==> src/rtl/fir_pkg.sv <==
// Shared types and constants for the FIR stream controller slice:
// state encoding, default geometry and the 8-bit output saturation helper.
package fir_pkg;

    localparam int NTAPS  = 4;
    localparam int COEF_W = 8;
    localparam int OUT_W  = 18;
    localparam int SHIFT  = 7;
    localparam int DIV_W  = 24;

    localparam logic [DIV_W-1:0] DEFAULT_DIV = 24'd10_000;

    typedef enum logic [1:0] {
        IDLE,
        WAIT,
        SEND,
        RECV
    } state_t;

    // Input is the already-shifted FIR result; clamp into the signed 8-bit range.
    function automatic logic signed [7:0] sat8(input logic signed [OUT_W-SHIFT-1:0] v);
        logic signed [7:0] r;
        if (v > 127)
            r = 8'h7F;
        else if (v < -128)
            r = 8'h80;
        else
            r = v[7:0];
        return r;
    endfunction

endpackage

==> src/rtl/fir_stream_ctrl_if.sv <==
// Stream link between the controller and the FIR datapath: sample channel
// towards the FIR and result channel back from it.
interface fir_stream_ctrl_if #(
    parameter int RES_W = fir_pkg::OUT_W
);

    logic [7:0]              s_axis_tdata;
    logic                    s_axis_tvalid;
    logic                    s_axis_tready;
    logic signed [RES_W-1:0] m_axis_tdata;
    logic                    m_axis_tvalid;

    // master: the sequencer side; slave: the FIR side
    modport master (
        output s_axis_tdata,
        output s_axis_tvalid,
        input  s_axis_tready,
        input  m_axis_tdata,
        input  m_axis_tvalid
    );

    modport slave (
        input  s_axis_tdata,
        input  s_axis_tvalid,
        output s_axis_tready,
        output m_axis_tdata,
        output m_axis_tvalid
    );

endinterface

==> src/rtl/fir_rate_div.sv <==
// 24-bit sample-rate divider: counts up to a selectable compare value and
// emits a one-cycle tick on the compare cycle.
module fir_rate_div
    import fir_pkg::*;
#(
    parameter logic [DIV_W-1:0] DEF_DIV = DEFAULT_DIV
) (
    input  logic       clk,
    input  logic       rst_n,
    input  logic       run,
    input  logic [7:0] div_sel,
    output logic       tick
);

    logic [DIV_W-1:0] cnt;
    logic [DIV_W-1:0] cmp;

    // Compare is re-evaluated every cycle, so a new div_sel applies at the next match;
    // a counter already past it simply wraps through 2^24.
    always_comb begin
        cmp = (div_sel == 8'd0) ? DEF_DIV : {6'b0, div_sel, 10'b0};
    end

    assign tick = run && (cnt == cmp);

    always_ff @(posedge clk or negedge rst_n) begin
        if (!rst_n)
            cnt <= '0;
        else if (!run || (cnt == cmp))
            cnt <= '0;
        else
            cnt <= cnt + DIV_W'(1);
    end

endmodule

==> src/rtl/fir_stream_ctrl.sv <==
// Sequencer between tile pins and the FIR: paces samples, runs the stream
// handshake, scales/saturates the result and holds the coefficient bank.
module fir_stream_ctrl
    import fir_pkg::*;
#(
    parameter int               NTAPS       = fir_pkg::NTAPS,
    parameter int               COEF_W      = fir_pkg::COEF_W,
    parameter int               OUT_W       = fir_pkg::OUT_W,
    parameter int               SHIFT       = fir_pkg::SHIFT,
    parameter logic [DIV_W-1:0] DEFAULT_DIV = fir_pkg::DEFAULT_DIV
) (
    input  logic                    clk,
    input  logic                    rst_n,
    input  logic                    ena,
    input  logic [7:0]              div_sel,
    input  logic [7:0]              smp_in,
    input  logic                    coef_wr,
    input  logic [1:0]              coef_addr,
    input  logic [COEF_W-1:0]       coef_data,
    output logic [NTAPS*COEF_W-1:0] coef_bus,
    fir_stream_ctrl_if.master       ax,
    output logic signed [7:0]       y_out,
    output logic                    y_valid,
    output logic                    overrun,
    output logic                    coef_err,
    output logic                    busy
);

    state_t state;
    state_t state_nx;

    logic run;
    logic tick;
    logic load_smp;
    logic res_hit;
    logic [7:0] smp_p0;
    logic signed [OUT_W-SHIFT-1:0] res_sh;
    logic unused_lsb;

    // The divider keeps running through an in-flight transaction even if ena drops.
    assign run = ena || (state != IDLE);

    fir_rate_div #(
        .DEF_DIV (DEFAULT_DIV)
    ) u_div (
        .clk     (clk),
        .rst_n   (rst_n),
        .run     (run),
        .div_sel (div_sel),
        .tick    (tick)
    );

    always_ff @(posedge clk or negedge rst_n) begin
        if (!rst_n)
            state <= IDLE;
        else
            state <= state_nx;
    end

    always_comb begin
        state_nx         = state;
        load_smp         = 1'b0;
        res_hit          = 1'b0;
        ax.s_axis_tvalid = 1'b0;
        busy             = 1'b0;
        case (state)
            IDLE: begin
                if (ena)
                    state_nx = WAIT;
            end
            WAIT: begin
                if (tick) begin
                    state_nx = SEND;
                    load_smp = 1'b1;
                end else if (!ena) begin
                    state_nx = IDLE;
                end
            end
            SEND: begin
                ax.s_axis_tvalid = 1'b1;
                busy             = 1'b1;
                if (ax.s_axis_tready)
                    state_nx = RECV;
            end
            RECV: begin
                busy = 1'b1;
                if (ax.m_axis_tvalid) begin
                    res_hit  = 1'b1;
                    state_nx = ena ? WAIT : IDLE;
                end
            end
            default: state_nx = IDLE;
        endcase
    end

    // Stage p0: sample captured on the tick, held stable for the whole SEND phase
    always_ff @(posedge clk or negedge rst_n) begin
        if (!rst_n)
            smp_p0 <= '0;
        else if (load_smp)
            smp_p0 <= smp_in;
    end

    assign ax.s_axis_tdata = smp_p0;

    // Dropping the low SHIFT bits of a two's-complement value is an arithmetic shift.
    assign res_sh     = ax.m_axis_tdata[OUT_W-1:SHIFT];
    assign unused_lsb = ^ax.m_axis_tdata[SHIFT-1:0];

    // Stage p1: saturated result and its strobe
    always_ff @(posedge clk or negedge rst_n) begin
        if (!rst_n) begin
            y_out   <= '0;
            y_valid <= 1'b0;
        end else begin
            y_valid <= res_hit;
            if (res_hit)
                y_out <= sat8(res_sh);
        end
    end

    always_ff @(posedge clk or negedge rst_n) begin
        if (!rst_n) begin
            overrun  <= 1'b0;
            coef_err <= 1'b0;
        end else begin
            overrun  <= overrun  | (tick & busy);
            coef_err <= coef_err | (coef_wr & busy);
        end
    end

    // The bank is only writable while no sample is in flight to the FIR.
    always_ff @(posedge clk or negedge rst_n) begin
        if (!rst_n)
            coef_bus <= '0;
        else if (coef_wr && !busy)
            coef_bus[coef_addr*COEF_W +: COEF_W] <= coef_data;
    end

endmodule

==> src/flat_wrapper.sv <==
// flat-port wrapper written by rule: the top's interface ports become plain ports
module fir_stream_ctrl_flat import fir_pkg::*;
#(
    parameter int               NTAPS       = fir_pkg::NTAPS,
    parameter int               COEF_W      = fir_pkg::COEF_W,
    parameter int               OUT_W       = fir_pkg::OUT_W,
    parameter int               SHIFT       = fir_pkg::SHIFT,
    parameter logic [DIV_W-1:0] DEFAULT_DIV = fir_pkg::DEFAULT_DIV
)
  (clk, rst_n, ena, div_sel, smp_in, coef_wr, coef_addr, coef_data, coef_bus, y_out, y_valid, overrun, coef_err, busy, ax_s_axis_tdata, ax_s_axis_tvalid, ax_s_axis_tready, ax_m_axis_tdata, ax_m_axis_tvalid);
  fir_stream_ctrl_if ax_i ();
  input  logic clk;
  input  logic rst_n;
  input  logic ena;
  input  logic [7:0] div_sel;
  input  logic [7:0] smp_in;
  input  logic coef_wr;
  input  logic [1:0] coef_addr;
  input  logic [COEF_W-1:0] coef_data;
  output logic [NTAPS*COEF_W-1:0] coef_bus;
  output logic signed [7:0] y_out;
  output logic y_valid;
  output logic overrun;
  output logic coef_err;
  output logic busy;
  output wire logic [$bits(ax_i.s_axis_tdata)-1:0] ax_s_axis_tdata;
  output wire logic [$bits(ax_i.s_axis_tvalid)-1:0] ax_s_axis_tvalid;
  input wire logic [$bits(ax_i.s_axis_tready)-1:0] ax_s_axis_tready;
  input wire logic [$bits(ax_i.m_axis_tdata)-1:0] ax_m_axis_tdata;
  input wire logic [$bits(ax_i.m_axis_tvalid)-1:0] ax_m_axis_tvalid;
  assign ax_s_axis_tdata = ax_i.s_axis_tdata;
  assign ax_s_axis_tvalid = ax_i.s_axis_tvalid;
  assign ax_i.s_axis_tready = ax_s_axis_tready;
  assign ax_i.m_axis_tdata = ax_m_axis_tdata;
  assign ax_i.m_axis_tvalid = ax_m_axis_tvalid;
  fir_stream_ctrl #(.NTAPS(NTAPS), .COEF_W(COEF_W), .OUT_W(OUT_W), .SHIFT(SHIFT), .DEFAULT_DIV(DEFAULT_DIV)) u_core (.clk(clk), .rst_n(rst_n), .ena(ena), .div_sel(div_sel), .smp_in(smp_in), .coef_wr(coef_wr), .coef_addr(coef_addr), .coef_data(coef_data), .coef_bus(coef_bus), .ax(ax_i), .y_out(y_out), .y_valid(y_valid), .overrun(overrun), .coef_err(coef_err), .busy(busy));
endmodule
==> config.mk <==
export PLATFORM = asap7
export DESIGN_NAME = fir_stream_ctrl_flat
export DESIGN_NICKNAME = d
export VERILOG_FILES = /design/src/rtl/fir_pkg.sv /design/src/rtl/fir_stream_ctrl_if.sv /design/src/rtl/fir_rate_div.sv /design/src/rtl/fir_stream_ctrl.sv /design/src/flat_wrapper.sv
export SDC_FILE = /design/constraint.sdc
export NUM_CORES = 1
export LEC_CHECK = 0
export BUFFER_PORTS_ARGS = -buffer_cell BUFx2_ASAP7_75t_R
export CORE_UTILIZATION = 40
export CORNER = WC
export CTS_CLUSTER_DIAMETER = 25
export DETAILED_ROUTE_END_ITERATION = 10
export PLACE_DENSITY = 0.63
export SETUP_SLACK_MARGIN = 20.0
export SLEW_MARGIN = 20
export SYNTH_ARGS = -nofsm -noshare
export SYNTH_HDL_FRONTEND = slang
export SYNTH_SLANG_ARGS = --single-unit
==> constraint.sdc <==
# times in ps, capacitances in fF
create_clock -name clk -period 553 [get_ports clk]
set_input_delay 165.9 -clock clk [delete_from_list [all_inputs] [get_ports clk]]
set_output_delay 165.9 -clock clk [all_outputs]
set_load 10 [all_outputs]
# After elaboration in Yosys (flattened, before gate mapping)
# Index checks and enable logic that the tools add are counted.
# Widths: inputs -> output; s select.
# word_totals
register_bits,77
inputBits,50
output_inout_bits,53
word_cells,55
# classes
n_addsub,2
order_cmp,2
eq_ne,8
shift,2
muxes,18
n_bitwise,4
n_reduce_logical,11
# op_table
op,count
$neg 5->34,1
$shift 8x34->32 const A,1
$shiftx 8x34->32,1
$bwmux 32,1
$add 24x1->24 const B,1
$eq 24x18->1,1
$mux 24,1
$mux 18,1
$mux 8,2
$gt 11x8->1 const B,1
$lt 11x8->1 const B,1
$mux 2,5
$logic_not 8->1,1
$pmux 2 s4,1
$mux 1,7
$ne 2x2->1 const B,3
$eq 2x2->1 const B,2
$reduce_and 4->1,1
$ne 3x2->1 const B,1
$and 1x1->1,2
$eq 2x1->1 const B,1
$logic_and 1x1->1,2
$logic_not 1->1,2
$logic_not 2->1,1
4 further kinds,6

# Logic depth before layout (Yosys ltp)
# Gate-level depths: netlist of the first run.
# depth
ltp_word,6
mapped_depth,7
mapped_depth_nobuf,5

# Cells and area by module
# Synthesis of the first run repeated with hierarchy kept, for this count alone.
# unflattened
hier_cells,390
area_unflattened_um2,58.845
# by_module_without_submodules
module,n_inst,cells_each,area_each_um2
fir_stream_ctrl,1,256,38.214
fir_rate_div,1,134,20.631

# Worst setup path after synthesis of the first run
# OpenSTA, ideal clock, no wires.
# synth_timing
path_kind,input to register
startpoint,in div_sel[1]
endpoint,reg u_core.u_div.cnt[16]
setup_time_ps,36.0
arrival_time_ps,528.3
required_time_ps,517.0
setup_slack_ps,-11.3
cell_stages,7
path_cell_list,OR4x1 -> OA211x2 -> OA211x2 -> BUFx3 -> NAND3x2 -> BUFx3 -> AND4x2
# synth_via
elab_chain_cells,5
# synth_rtl
item,line_no,text
start: declaration,flat_wrapper.sv:15,input logic [7:0] div_sel;
$logic_not 8->1,fir_rate_div.sv:21,"cmp = (div_sel == 8'd0) ? DEF_DIV : {6'b0, div_sel, 10'b0};"
$mux 18 (*),fir_rate_div.sv:21,
$eq 24x18->1 (*),fir_rate_div.sv:29,else if (!run || (cnt == cmp))
$logic_or 1x1->1 (*),fir_rate_div.sv:29,
$mux 24 (*),fir_rate_div.sv:29,
end signal: assignment,fir_rate_div.sv:32,cnt <= cnt + DIV_W'(1);
end: declaration,fir_rate_div.sv:15,logic [DIV_W-1:0] cnt;
# Every way passes the cells marked *; elsewhere a longest branch is shown, timed or not.
# A chain may end at the register's enable or synchronous reset.

# Worst setup path after layout of the first run
# layout_timing
startpoint,reg u_core.u_div.cnt[0]
endpoint,reg u_core.u_div.cnt[21]
# layout_via
elab_chain_cells,3
# layout_rtl
item,line_no
"parallel branches: the longest is 2 deep, another holds $add 24x1->24",-
$mux 24 (*),fir_rate_div.sv:29
# Mark *: on every way between the ends.

==> results of run 1 <==
-- final timing paths --
| check | startpoint | endpoint | slack [ps] | depth (start not counted) |
|---|---|---|---|---|
| max reg2reg | u_core.u_div.cnt[0]$_DFF_PN0_ | u_core.u_div.cnt[21]$_DFF_PN0_ | 36 | 5 |
| min in group clk | u_core.overrun$_DFF_PN0_ | u_core.overrun$_DFF_PN0_ | 83 | 1 |
| min | rst_n | u_core.coef_bus[24]$_DFFE_PN0P_ | 77 | 1 |
| max in group asynchronous | rst_n | u_core.ax.s_axis_tdata[3]$_DFFE_PN0P_ | 333 | 2 |
| min reg2reg | u_core.overrun$_DFF_PN0_ | u_core.overrun$_DFF_PN0_ | 83 | 1 |
| max | u_core.u_div.cnt[0]$_DFF_PN0_ | u_core.u_div.cnt[21]$_DFF_PN0_ | 36 | 5 |
-- worst max-delay path: stages, from the launching register on --
cell         delay (ps)
DFFASRHQNx1          98
OR5x2                92
OR5x2               118
OR4x2                88
XOR2x2               56
AND3x1               35
-- layer usage --
| metal | GRT usage (%) | vias up |
|---|---|---|
| M7 | 0 | - |
| M6 | 0 | 0 |
| M5 | 3.22 | 0 |
| M4 | 2.07 | 60 |
| M3 | 13.2 | 252 |
| M2 | 17.9 | 2187 |
| M1 | - | 1556 |
-- logic make-up (layout without fill, tap and decap cells) --
group / count (synthesis) / count (layout)
buffers and inverters: 87 / 206
xor gates and xnor gates: 10 / 10
other: 1 / 77
DFF: 77 / 77
and+or+nand+nor: 124 / 124
AOI/OAI and AO/OA: 79 / 79
-- flip-flops by register name (all words and copies together), names as in the netlist --
register,flops
u_core.coef_bus,32
u_core.u_div.cnt,24
u_core.ax.s_axis_tdata,8
u_core.y_out,8
u_core.state,2
u_core.coef_err,1
u_core.overrun,1
u_core.y_valid,1
-- power breakdown --
part	total, mW	switching, mW	leakage [nW]	internal, mW
logic	0.127	0.0855	470	0.0410
clock network	0.0801	0.0433	26.9	0.0368
registers	0.129	0.00969	174	0.119
-- metrics by stage --
stage	hold slack (ps)	total power [mW]	area (um^2)	cells
final	76.8	0.336	70.7	659
after global routing	70.4	0.349	70.7	659
after CTS	74.9	0.339	70.7	659
after detailed placement	83.5	0.259	69.1	644
after global placement	81.1	0.258	69.1	644
after floorplan	78.4	0.227	58.9	454
-- cell type report --
| class | instances | area (um^2) | area share, % |
|---|---|---|---|
| Sequential cell | 77 | 29.2 | 41.3 |
| Multi-Input combinational cell | 213 | 21.9 | 30.9 |
| Timing Repair Buffer | 120 | 9.07 | 12.8 |
| Tie cell | 77 | 3.37 | 4.76 |
| Inverter | 71 | 3.11 | 4.39 |
| Tap cell | 86 | 2.51 | 3.55 |
| Clock buffer | 12 | 1.37 | 1.94 |
| Clock inverter | 3 | 0.233 | 0.330 |
-- layout by cell type, fill, tap and decap left out, types with 4 or more instances in the layout --
cell type	Yosys	routed
NAND2x1	10	10
XOR2x2	10	10
OAI21x1	11	11
TIEHIx1	1	77
OA21x2	9	9
AOI21x1	10	10
BUFx2	12	115
AND3x1	10	10
DFFASRHQNx1	77	77
INVx1	71	71
AND4x1	22	22
OR2x2	6	6
AO21x1	41	41
NOR2x1	34	34
OR4x1	4	4
OA211x2	4	4
OR3x1	15	15
BUFx4	0	9
BUFx6f	1	4
AND4x2	8	8
==> summary.md, run 1 <==
| Metric | Value |
|---|---|
| Clock transition at the registers of the reported paths | `approximately 35 ps` |
| Max Clk Rate | `1930 MHz` |
| Placer congestion estimate | `between 0.5 and 0.6` |
| Top cells by area, synth | `DFFASRHQNx1, AO21x1, INVx1` |
| Detail Placement HPWL | `roughly 830 um` |
| Xor and xnor area share after synthesis | `under 10%` |
| Row Count | `43` |
| Clk root buf | `BUFx4` |
| Worst Setup Path Type | `register to register` |
| Final Util | `roughly 52%` |
| DRT Pass-1 Iters | `2` |
| Grt ovf | `0` |
| Max-cap violations | `0` |
| Post-layout worst setup margin | `36.1 ps` |
| Clk buf depth | `2` |
| Slew at the pin closest to its max-slew limit | `between 100 and 150 ps` |
| Antenna Nets Post-Route | `0` |
| DR vias | `around 4000` |
| I/O Buffers | `95` |
| Distinct cells, synth | `32` |
| Gate Count Post-Synth | `378` |
| Final Slew Violations | `0` |
| Clock Latency Late Sink | `just over 90 ps` |
| CTS Buf Count | `9` |
| Total core area | `roughly 140 um^2` |
| Setup violators final | `0` |
| Post-route DRC | `0` |
| Tot GR Track Use | `roughly 7.4%` |
| Final Net Count | `about 620` |
| Die height | `between 10 and 15 um` |
| Adder-Cell Fraction of Synth Area | `0%` |
| Wire length per cell | `between 1.5 and 2 um` |
| Diodes inserted | `0` |
| Biggest area consumer among synthesized cells | `DFFASRHQNx1` |
| Post-synth top cells | `DFFASRHQNx1, INVx1, AO21x1` |
| Vias in the first global route | `3751` |
| CTS tree | `done` |
| PwrDens | `4750 mW/mm^2` |
| Wire length on M3 | `approximately 500 um` |
| Critical Path Start Type | `register` |
| Compound-Gate Fraction of Synth Area | `between 10% and 20%` |
| M4 routed WL | `between 90 and 100 um` |
| Largest family of logic cells by synthesized area | `simple AND/OR/NAND/NOR gates` |
| Postcts setup bufs | `0` |
| Pin count of the biggest net entering global routing | `55` |
| Lkg Pwr | `between 600 and 700 nW` |
| WP data required | `617 ps` |
| WP data arrival | `581 ps` |
| Total negative slack | `0 ps` |
| Die width | `13.8 um` |
| Initial Util | `between 40% and 50%` |
| DR iter-0 viols | `51` |
| Sequential share of the synthesized area | `52.6%` |
| Mapped cell area | `between 50 and 60 um^2` |
| Worst VDD drop | `approximately 2.4 mV` |
| Status | `finished, final reports clean` |
| Final period util | `between 90 and 100%` |
| CP Max Fanout | `10` |
| Via/cell ratio | `6.15` |
| Post-CTS sizing | `0` |
| Main flop type after synthesis | `DFFASRHQNx1` |
| Top routing layer used | `M5` |
| Final worst path period need | `517 ps` |
| Worst min path class | `primary input to asynchronous set/reset pin` |
| Sink Count | `77` |
| Die area | `between 150 and 200 um^2` |
| Asr flop ratio synth | `100%` |
| Final wirelength | `1110 um` |
| I/O pins | `approximately 100` |
| Hold Fails Final Rpt | `0` |
| Wl on M2 | `roughly 470 um` |
| Count leader, synth | `DFFASRHQNx1` |
| Max transition margin | `a little under three fifths` |
| First-pass GRT wire length | `1800 um` |
| Synth Warn # | `1` |
| Syn-to-layout area delta | `27.4%` |
| Synthesized area per cell | `0.147 um^2` |
| Filler instances | `~760` |
| Synth top area share | `52.6%` |
| Skew final | `between 6 and 7 ps` |
| Crit. End Element | `register` |
| Hold-fix buffers, CTS | `0` |
| Simple-gate share of the synthesized area | `21.9%` |
| Register bit total from synthesis | `between 70 and 80` |
| Post-Place Setup Slack | `around 5.9 ps` |
| Layout cell share with drive strength beyond 1 | `a little under a third` |
| H-tree depth | `3` |
| Unrepaired setup endpoints after global routing | `no` |
Note: power is estimated with default switching activity, not from simulation.
==> run 2, diff against run 1 <==
--- a/config.mk
+++ b/config.mk
@@ -6,11 +6,12 @@
 export NUM_CORES = 1
 export LEC_CHECK = 0
 export BUFFER_PORTS_ARGS = -buffer_cell BUFx2_ASAP7_75t_R
-export CORE_UTILIZATION = 40
+export CORE_MARGIN = 2
+export CORE_UTILIZATION = 35
 export CORNER = WC
 export CTS_CLUSTER_DIAMETER = 25
 export DETAILED_ROUTE_END_ITERATION = 10
-export PLACE_DENSITY = 0.63
+export PLACE_DENSITY = 0.56
 export SETUP_SLACK_MARGIN = 20.0
 export SLEW_MARGIN = 20
 export SYNTH_ARGS = -nofsm -noshare
==> summary.md, run 2 (synthesis gave the netlist of run 1 again) <==
| Metric | Value |
|---|---|
| Status | `finished, final reports clean` |
| Sink Count | `77 (unchanged)` |
| Lkg Pwr | `674 nW (+0.47%)` |
| Biggest regs | `u_core.coef_bus (32), u_core.u_div.cnt (24)` |
| Antenna Nets Post-Route | `0 (unchanged)` |
| Syn-to-layout area delta | `27.9%` |
| Post-CTS sizing | `0 (unchanged)` |
| Layout cell share with drive strength beyond 1 | `31.9% (unchanged)` |
| Clk buf depth | `2 (unchanged)` |
| Diodes inserted | `0 (unchanged)` |
| Top reg by flops | `u_core.coef_bus` |
| Final Net Count | `618 (-0.16%)` |
| Hold-fix buffers, CTS | `0 (unchanged)` |
| Row Count | `46 (+7.0%)` |
| Setup violators final | `0 (unchanged)` |
| CP dominant cell by count | `OR5x2` |
| Clk root buf | `BUFx4` |
| I/O pins | `103 (unchanged)` |
| Hold Fails Final Rpt | `0 (unchanged)` |
| Clock transition at the registers of the reported paths | `40 ps (+4 ps)` |
| PwrDens | `4760 mW/mm^2 (+0.24%)` |
| Filler instances | `809 (+7.2%)` |
| Die height | `16.6 um (+20%)` |
| Worst min path class | `primary input to asynchronous set/reset pin` |
| H-tree depth | `3 (unchanged)` |
| Crit. End Element | `register` |
| Max-cap violations | `0 (unchanged)` |
| Max Clk Rate | `1940 MHz (+0.39%)` |
| Worst Setup Path Type | `register to register` |
| Grt ovf | `0 (unchanged)` |
| Worst stage delay on the critical path | `115 ps (-2 ps)` |
| Leading cell types in the layout, fill and taps excluded | `BUFx2, DFFASRHQNx1, TIEHIx1` |
| Placer congestion estimate | `0.538 (-6.1%)` |
| Total power | `0.338 mW (+0.57%)` |
| Cell Chain, Critical Path | `OR5x2, OR5x2, OR4x2, XOR2x2, AND3x1` |
| CP bufs+invs | `0 (unchanged)` |
| Via/cell ratio | `6.09 (-1.1%)` |
| WP data arrival | `580 ps (about the same)` |
| Total negative slack | `0 ps (unchanged)` |
| Final worst path period need | `515 ps (-1.98 ps)` |
| Final Slew Violations | `0 (unchanged)` |
| Unrepaired setup endpoints after global routing | `no` |
| I/O Buffers | `95 (unchanged)` |
| Tot GR Track Use | `5.43% (-1.9 points)` |
| Clock Latency Late Sink | `94 ps (+2 ps)` |
| Max transition margin | `53.9% (-2.7 points)` |
| CTS tree | `done` |
| DR iter-0 viols | `45 (-12%)` |
| CTS Buf Count | `9 (unchanged)` |
| Pin count of the biggest net entering global routing | `56 (+1.8%)` |
| Hold WS | `70.9 ps (-5.95 ps)` |
| First-pass GRT wire length | `1940 um (+7.7%)` |
| Wire length per cell | `1.86 um (+10%)` |
| DR vias | `4048 (-0.17%)` |
| CP Max Fanout | `9 (-1)` |
| CP max stage cell | `OR5x2` |
| Skew final | `6.54 ps (-0.0674 ps)` |
| DRT Pass-1 Iters | `3 (+1)` |
| Top Family by Delay on Critical Path | `simple AND/OR/NAND/NOR gates` |
| Initial Util | `35.7% (-5.1 points)` |
| Final period util | `93.1% (-0.36 points)` |
| Worst VDD drop | `1.26 mV (-47%)` |
| WP data required | `618 ps (about the same)` |
| Vias in the first global route | `3732 (-0.51%)` |
| Final wirelength | `1240 um (+11%)` |
| Leading cell type in the layout, fill and taps excluded | `BUFx2` |
| Post-route DRC | `0 (unchanged)` |
| Die area | `275 um^2 (+45%)` |
| Die width | `16.6 um (+20%)` |
| Detail Placement HPWL | `948 um (+15%)` |
| Max reg flops | `32 (unchanged)` |
| Total core area | `156 um^2 (+14%)` |
| Postcts setup bufs | `0 (unchanged)` |
| Critical Path Start Type | `register` |
| Slew at the pin closest to its max-slew limit | `147 ps (+8.60 ps)` |
| Final Util | `45.6% (-6.4 points)` |
[run 2: cell types whose count changed in the layout (fill, tap and decap cells not counted), sizes merged]
cell	change
BUF	-3
INV	+3
[run 2: routing by layer]
layer / vias to the layer above / routed length [um] / global-route usage, %
M7: - / 0 / 0
M6: 0 / 0 / 0
M5: 0 / 74 / 2.78
M4: 71 / 89 / 1.59
M3: 211 / 570 / 9.93
M2: 2210 / 502 / 12.4
M1: 1556 / - / -
[run 2: layout make-up]
type | count | area, um^2 | share of cell area [%]
flip-flops and latches | 77 | 29.2 | 41.1
clock buffers | 10 | 1.09 | 1.54
multi-input cells | 213 | 21.9 | 30.8
inverters | 71 | 3.11 | 4.38
repair buffers | 119 | 9.07 | 12.8
tie cells | 77 | 3.37 | 4.75
clock inverters | 6 | 0.569 | 0.801
well taps | 92 | 2.68 | 3.78
[run 2: final timing paths]
check	startpoint	end	slack, ps	depth (start not counted)
min	rst_n	u_core.coef_bus[26]$_DFFE_PN0P_	71	1
min in group clk	u_core.overrun$_DFF_PN0_	u_core.overrun$_DFF_PN0_	80	1
min reg2reg	u_core.overrun$_DFF_PN0_	u_core.overrun$_DFF_PN0_	80	1
max reg2reg	u_core.u_div.cnt[2]$_DFF_PN0_	u_core.u_div.cnt[21]$_DFF_PN0_	38	5
max in group asynchronous	rst_n	u_core.u_div.cnt[5]$_DFF_PN0_	334	2
max	u_core.u_div.cnt[2]$_DFF_PN0_	u_core.u_div.cnt[21]$_DFF_PN0_	38	5
[run 2: metrics by stage]
stage	setup slack [ps]	cell area, um^2	cells
6_report	38.1	70.9	665
5_1_grt	28.6	70.9	665
4_1_cts	39.7	70.9	665
3_5_place_dp	9.89	69.3	649
3_3_place_gp	10.0	69.3	649
2_1_floorplan	8.68	58.9	454
[run 2: report_power, final]
group | total [mW] | switching (mW) | internal, mW | leakage (nW)
registers | 0.129 | 0.00961 | 0.119 | 174
clock network | 0.0813 | 0.0486 | 0.0327 | 27.7
logic | 0.128 | 0.0863 | 0.0412 | 472
total | 0.338 | 0.145 | 0.193 | 674
==> run 3, diff against run 2 <==
--- a/config.mk
+++ b/config.mk
@@ -5,7 +5,7 @@
 export SDC_FILE = /design/constraint.sdc
 export NUM_CORES = 1
 export LEC_CHECK = 0
-export BUFFER_PORTS_ARGS = -buffer_cell BUFx2_ASAP7_75t_R
+export BUFFER_PORTS_ARGS = -buffer_cell BUFx3_ASAP7_75t_R
 export CORE_MARGIN = 2
 export CORE_UTILIZATION = 35
 export CORNER = WC
==> summary.md, run 3 (synthesis gave the netlist of run 1 again) <==
| Metric | Value |
|---|---|
| Max reg flops | `32 (unchanged)` |
| Worst VDD drop | `1.26 mV (+0.22%)` |
| Placer congestion estimate | `0.525 (-2.5%)` |
| Reg2Reg Capture Point | `u_core.u_div.cnt[16]$_DFF_PN0_` |
| CTS tree | `done` |
| Final Slew Violations | `0 (unchanged)` |
| Crit. End Element | `register` |
| DR vias | `4039 (-0.22%)` |
| Critical Path Start Type | `register` |
| Final worst path period need | `512 ps (-2.60 ps)` |
| Placed Cells | `648 (-0.15%)` |
| Clock Latency Late Sink | `92 ps (-3 ps)` |
| Post-CTS sizing | `0 (unchanged)` |
| Vias in the first global route | `3727 (-0.13%)` |
| Wl on M2 | `509 um (+1.4%)` |
| Max-cap violations | `0 (unchanged)` |
| Beginning of the critical path | `u_core.u_div.cnt[0]$_DFF_PN0_` |
| First-pass GRT wire length | `1970 um (+1.5%)` |
| Clock transition at the registers of the reported paths | `33 ps (-7 ps)` |
| CP bufs+invs | `1 (+1)` |
| Final period util | `92.6% (-0.47 points)` |
| Total core area | `156 um^2 (unchanged)` |
| R2R cell count | `6 (+1)` |
| Wire length on M3 | `551 um (-3.3%)` |
| Die height | `16.6 um (unchanged)` |
| WP data required | `616 ps (-2 ps)` |
| PwrDens | `4840 mW/mm^2 (+1.7%)` |
| Via/cell ratio | `6.08 (about the same)` |
| Start of the worst register-to-register path | `u_core.u_div.cnt[0]$_DFF_PN0_` |
| Skew final | `5.50 ps (-1.04 ps)` |
| Worst min path class | `register to register` |
| Filler instances | `829 (+2.5%)` |
| H-tree depth | `3 (unchanged)` |
| M4 routed WL | `96 um (+7.9%)` |
| Detail Placement HPWL | `951 um (+0.31%)` |
| Register-to-register setup slack | `41 ps (+3 ps)` |
| Biggest regs | `u_core.coef_bus (32), u_core.u_div.cnt (24)` |
| Final Net Count | `617 (-0.16%)` |
| Hold-fix buffers, CTS | `0 (unchanged)` |
| I/O pins | `103 (unchanged)` |
| CP dominant cell by count | `OR5x2` |
| Antenna Nets Post-Route | `0 (unchanged)` |
| Total negative slack | `0 ps (unchanged)` |
| Final wirelength | `1230 um (-0.24%)` |
| Slew at the pin closest to its max-slew limit | `166 ps (+18.5 ps)` |
| Pin count of the biggest net entering global routing | `45 (-20%)` |
| Diodes inserted | `0 (unchanged)` |
| CTS Buf Count | `9 (unchanged)` |
| Wire length per cell | `1.86 um (about the same)` |
| Setup violators final | `0 (unchanged)` |
| Tot GR Track Use | `5.48% (+0.049 points)` |
| Top Family by Delay on Critical Path | `simple AND/OR/NAND/NOR gates` |
| Worst hold start | `u_core.overrun$_DFF_PN0_` |
| Max transition margin | `48.1% (-5.8 points)` |
| Cell Chain, Critical Path | `OR5x2, OR5x2, BUFx2, OR3x1, NAND2x1, AND4x2` |
| Max Clk Rate | `1950 MHz (+0.51%)` |
| Hold Fails Final Rpt | `0 (unchanged)` |
| DRT Pass-1 Iters | `3 (unchanged)` |
| Postcts setup bufs | `0 (unchanged)` |
| Worst Setup Path Type | `register to register` |
| Worst Hold Endpoint | `u_core.overrun$_DFF_PN0_` |
| Layout cell share with drive strength beyond 1 | `31.8% (-0.12 points)` |
| Sink Count | `77 (unchanged)` |
| Leading cell types in the layout, fill and taps excluded | `BUFx3, DFFASRHQNx1, TIEHIx1` |
| Die area | `275 um^2 (unchanged)` |
| Hold Path Depth | `1` |
| DR iter-0 viols | `107 (+140%)` |
| Unrepaired setup endpoints after global routing | `no` |
| Leading cell type in the layout, fill and taps excluded | `BUFx3` |
| Worst stage delay on the critical path | `115 ps (about the same)` |
| Initial Util | `35.7% (unchanged)` |
| Row Count | `46 (unchanged)` |
| Status | `finished, final reports clean` |
| Grt ovf | `0 (unchanged)` |
| CP max stage cell | `OR5x2` |
| Clk root buf | `BUFx4` |
| Lkg Pwr | `729 nW (+8.1%)` |
| Die width | `16.6 um (unchanged)` |
| WP depth | `6 (+1)` |
| Final non-filler cell total | `664 (-0.15%)` |
| Clk buf depth | `2 (unchanged)` |
| WP data arrival | `576 ps (-4 ps)` |
| I/O Buffers | `95 (unchanged)` |
| Post-route DRC | `0 (unchanged)` |
| CP Max Fanout | `9 (unchanged)` |
| Top reg by flops | `u_core.coef_bus` |
| Syn-to-layout area delta | `30.5%` |
run 3: cell count changes in the layout (fill, tap and decap cells not counted):
cell,previous run,this run
BUFx10,0,2
BUFx2,112,19
BUFx3,2,96
INVx4,3,1
INVx6,2,0
run 3: worst max-delay path by stage:
stage,end
after floorplan,u_core.u_div.cnt[16]$_DFF_PN0_
after global placement,u_core.u_div.cnt[23]$_DFF_PN0_
after detailed placement,u_core.u_div.cnt[23]$_DFF_PN0_
after CTS,u_core.u_div.cnt[16]$_DFF_PN0_
after global routing,u_core.u_div.cnt[16]$_DFF_PN0_
final,u_core.u_div.cnt[16]$_DFF_PN0_
run 3: power breakdown:
part           total [mW]  switching (mW)  internal (mW)
Sequential          0.129         0.00958          0.119
Combinational       0.135          0.0870         0.0477
Clock              0.0866          0.0431         0.0435
Total               0.351           0.140          0.210
run 3: through the flow:
stage | hold slack [ps] | util (%) | instance area (um^2) | worst slack [ps] | total power, mW
finish | 80.3 | 46.5 | 72.4 | 40.7 | 0.351
global route | 82.5 | 46.5 | 72.4 | 25.9 | 0.364
CTS | 81.1 | 46.5 | 72.4 | 40.3 | 0.355
detailed placement | 81.6 | 45.4 | 70.6 | 9.98 | 0.268
global placement | 82.0 | 45.4 | 70.6 | 11.3 | 0.267
floorplan | 78.4 | - | 58.9 | 8.68 | 0.227
run 3: area by class of cell:
cell class / count / area, um^2 / share of cell area (%)
Sequential cell: 77 / 29.2 / 40.3
Inverter: 71 / 3.11 / 4.29
Clock buffer: 14 / 1.65 / 2.28
Clock inverter: 2 / 0.160 / 0.222
Tap cell: 92 / 2.68 / 3.71
Multi-Input combinational cell: 213 / 21.9 / 30.2
Tie cell: 77 / 3.37 / 4.65
Timing Repair Buffer: 118 / 10.4 / 14.3
run 3: routing by layer:
metal  track usage (%)  part of all wire [%]  vias up
M7                   0                     0        -
M6                   0                     0        0
M5                2.68                   6.2        0
M4                1.71                   7.8       71
M3                9.92                    45      209
M2                12.6                    41     2206
M1                   -                     -     1553
run 3: worst reg2reg max path, stage by stage (launching register included):
cell         delay (ps)
DFFASRHQNx1          97
OR5x2                93
OR5x2               115
BUFx2                54
OR3x1                52
NAND2x1              20
AND4x2               54
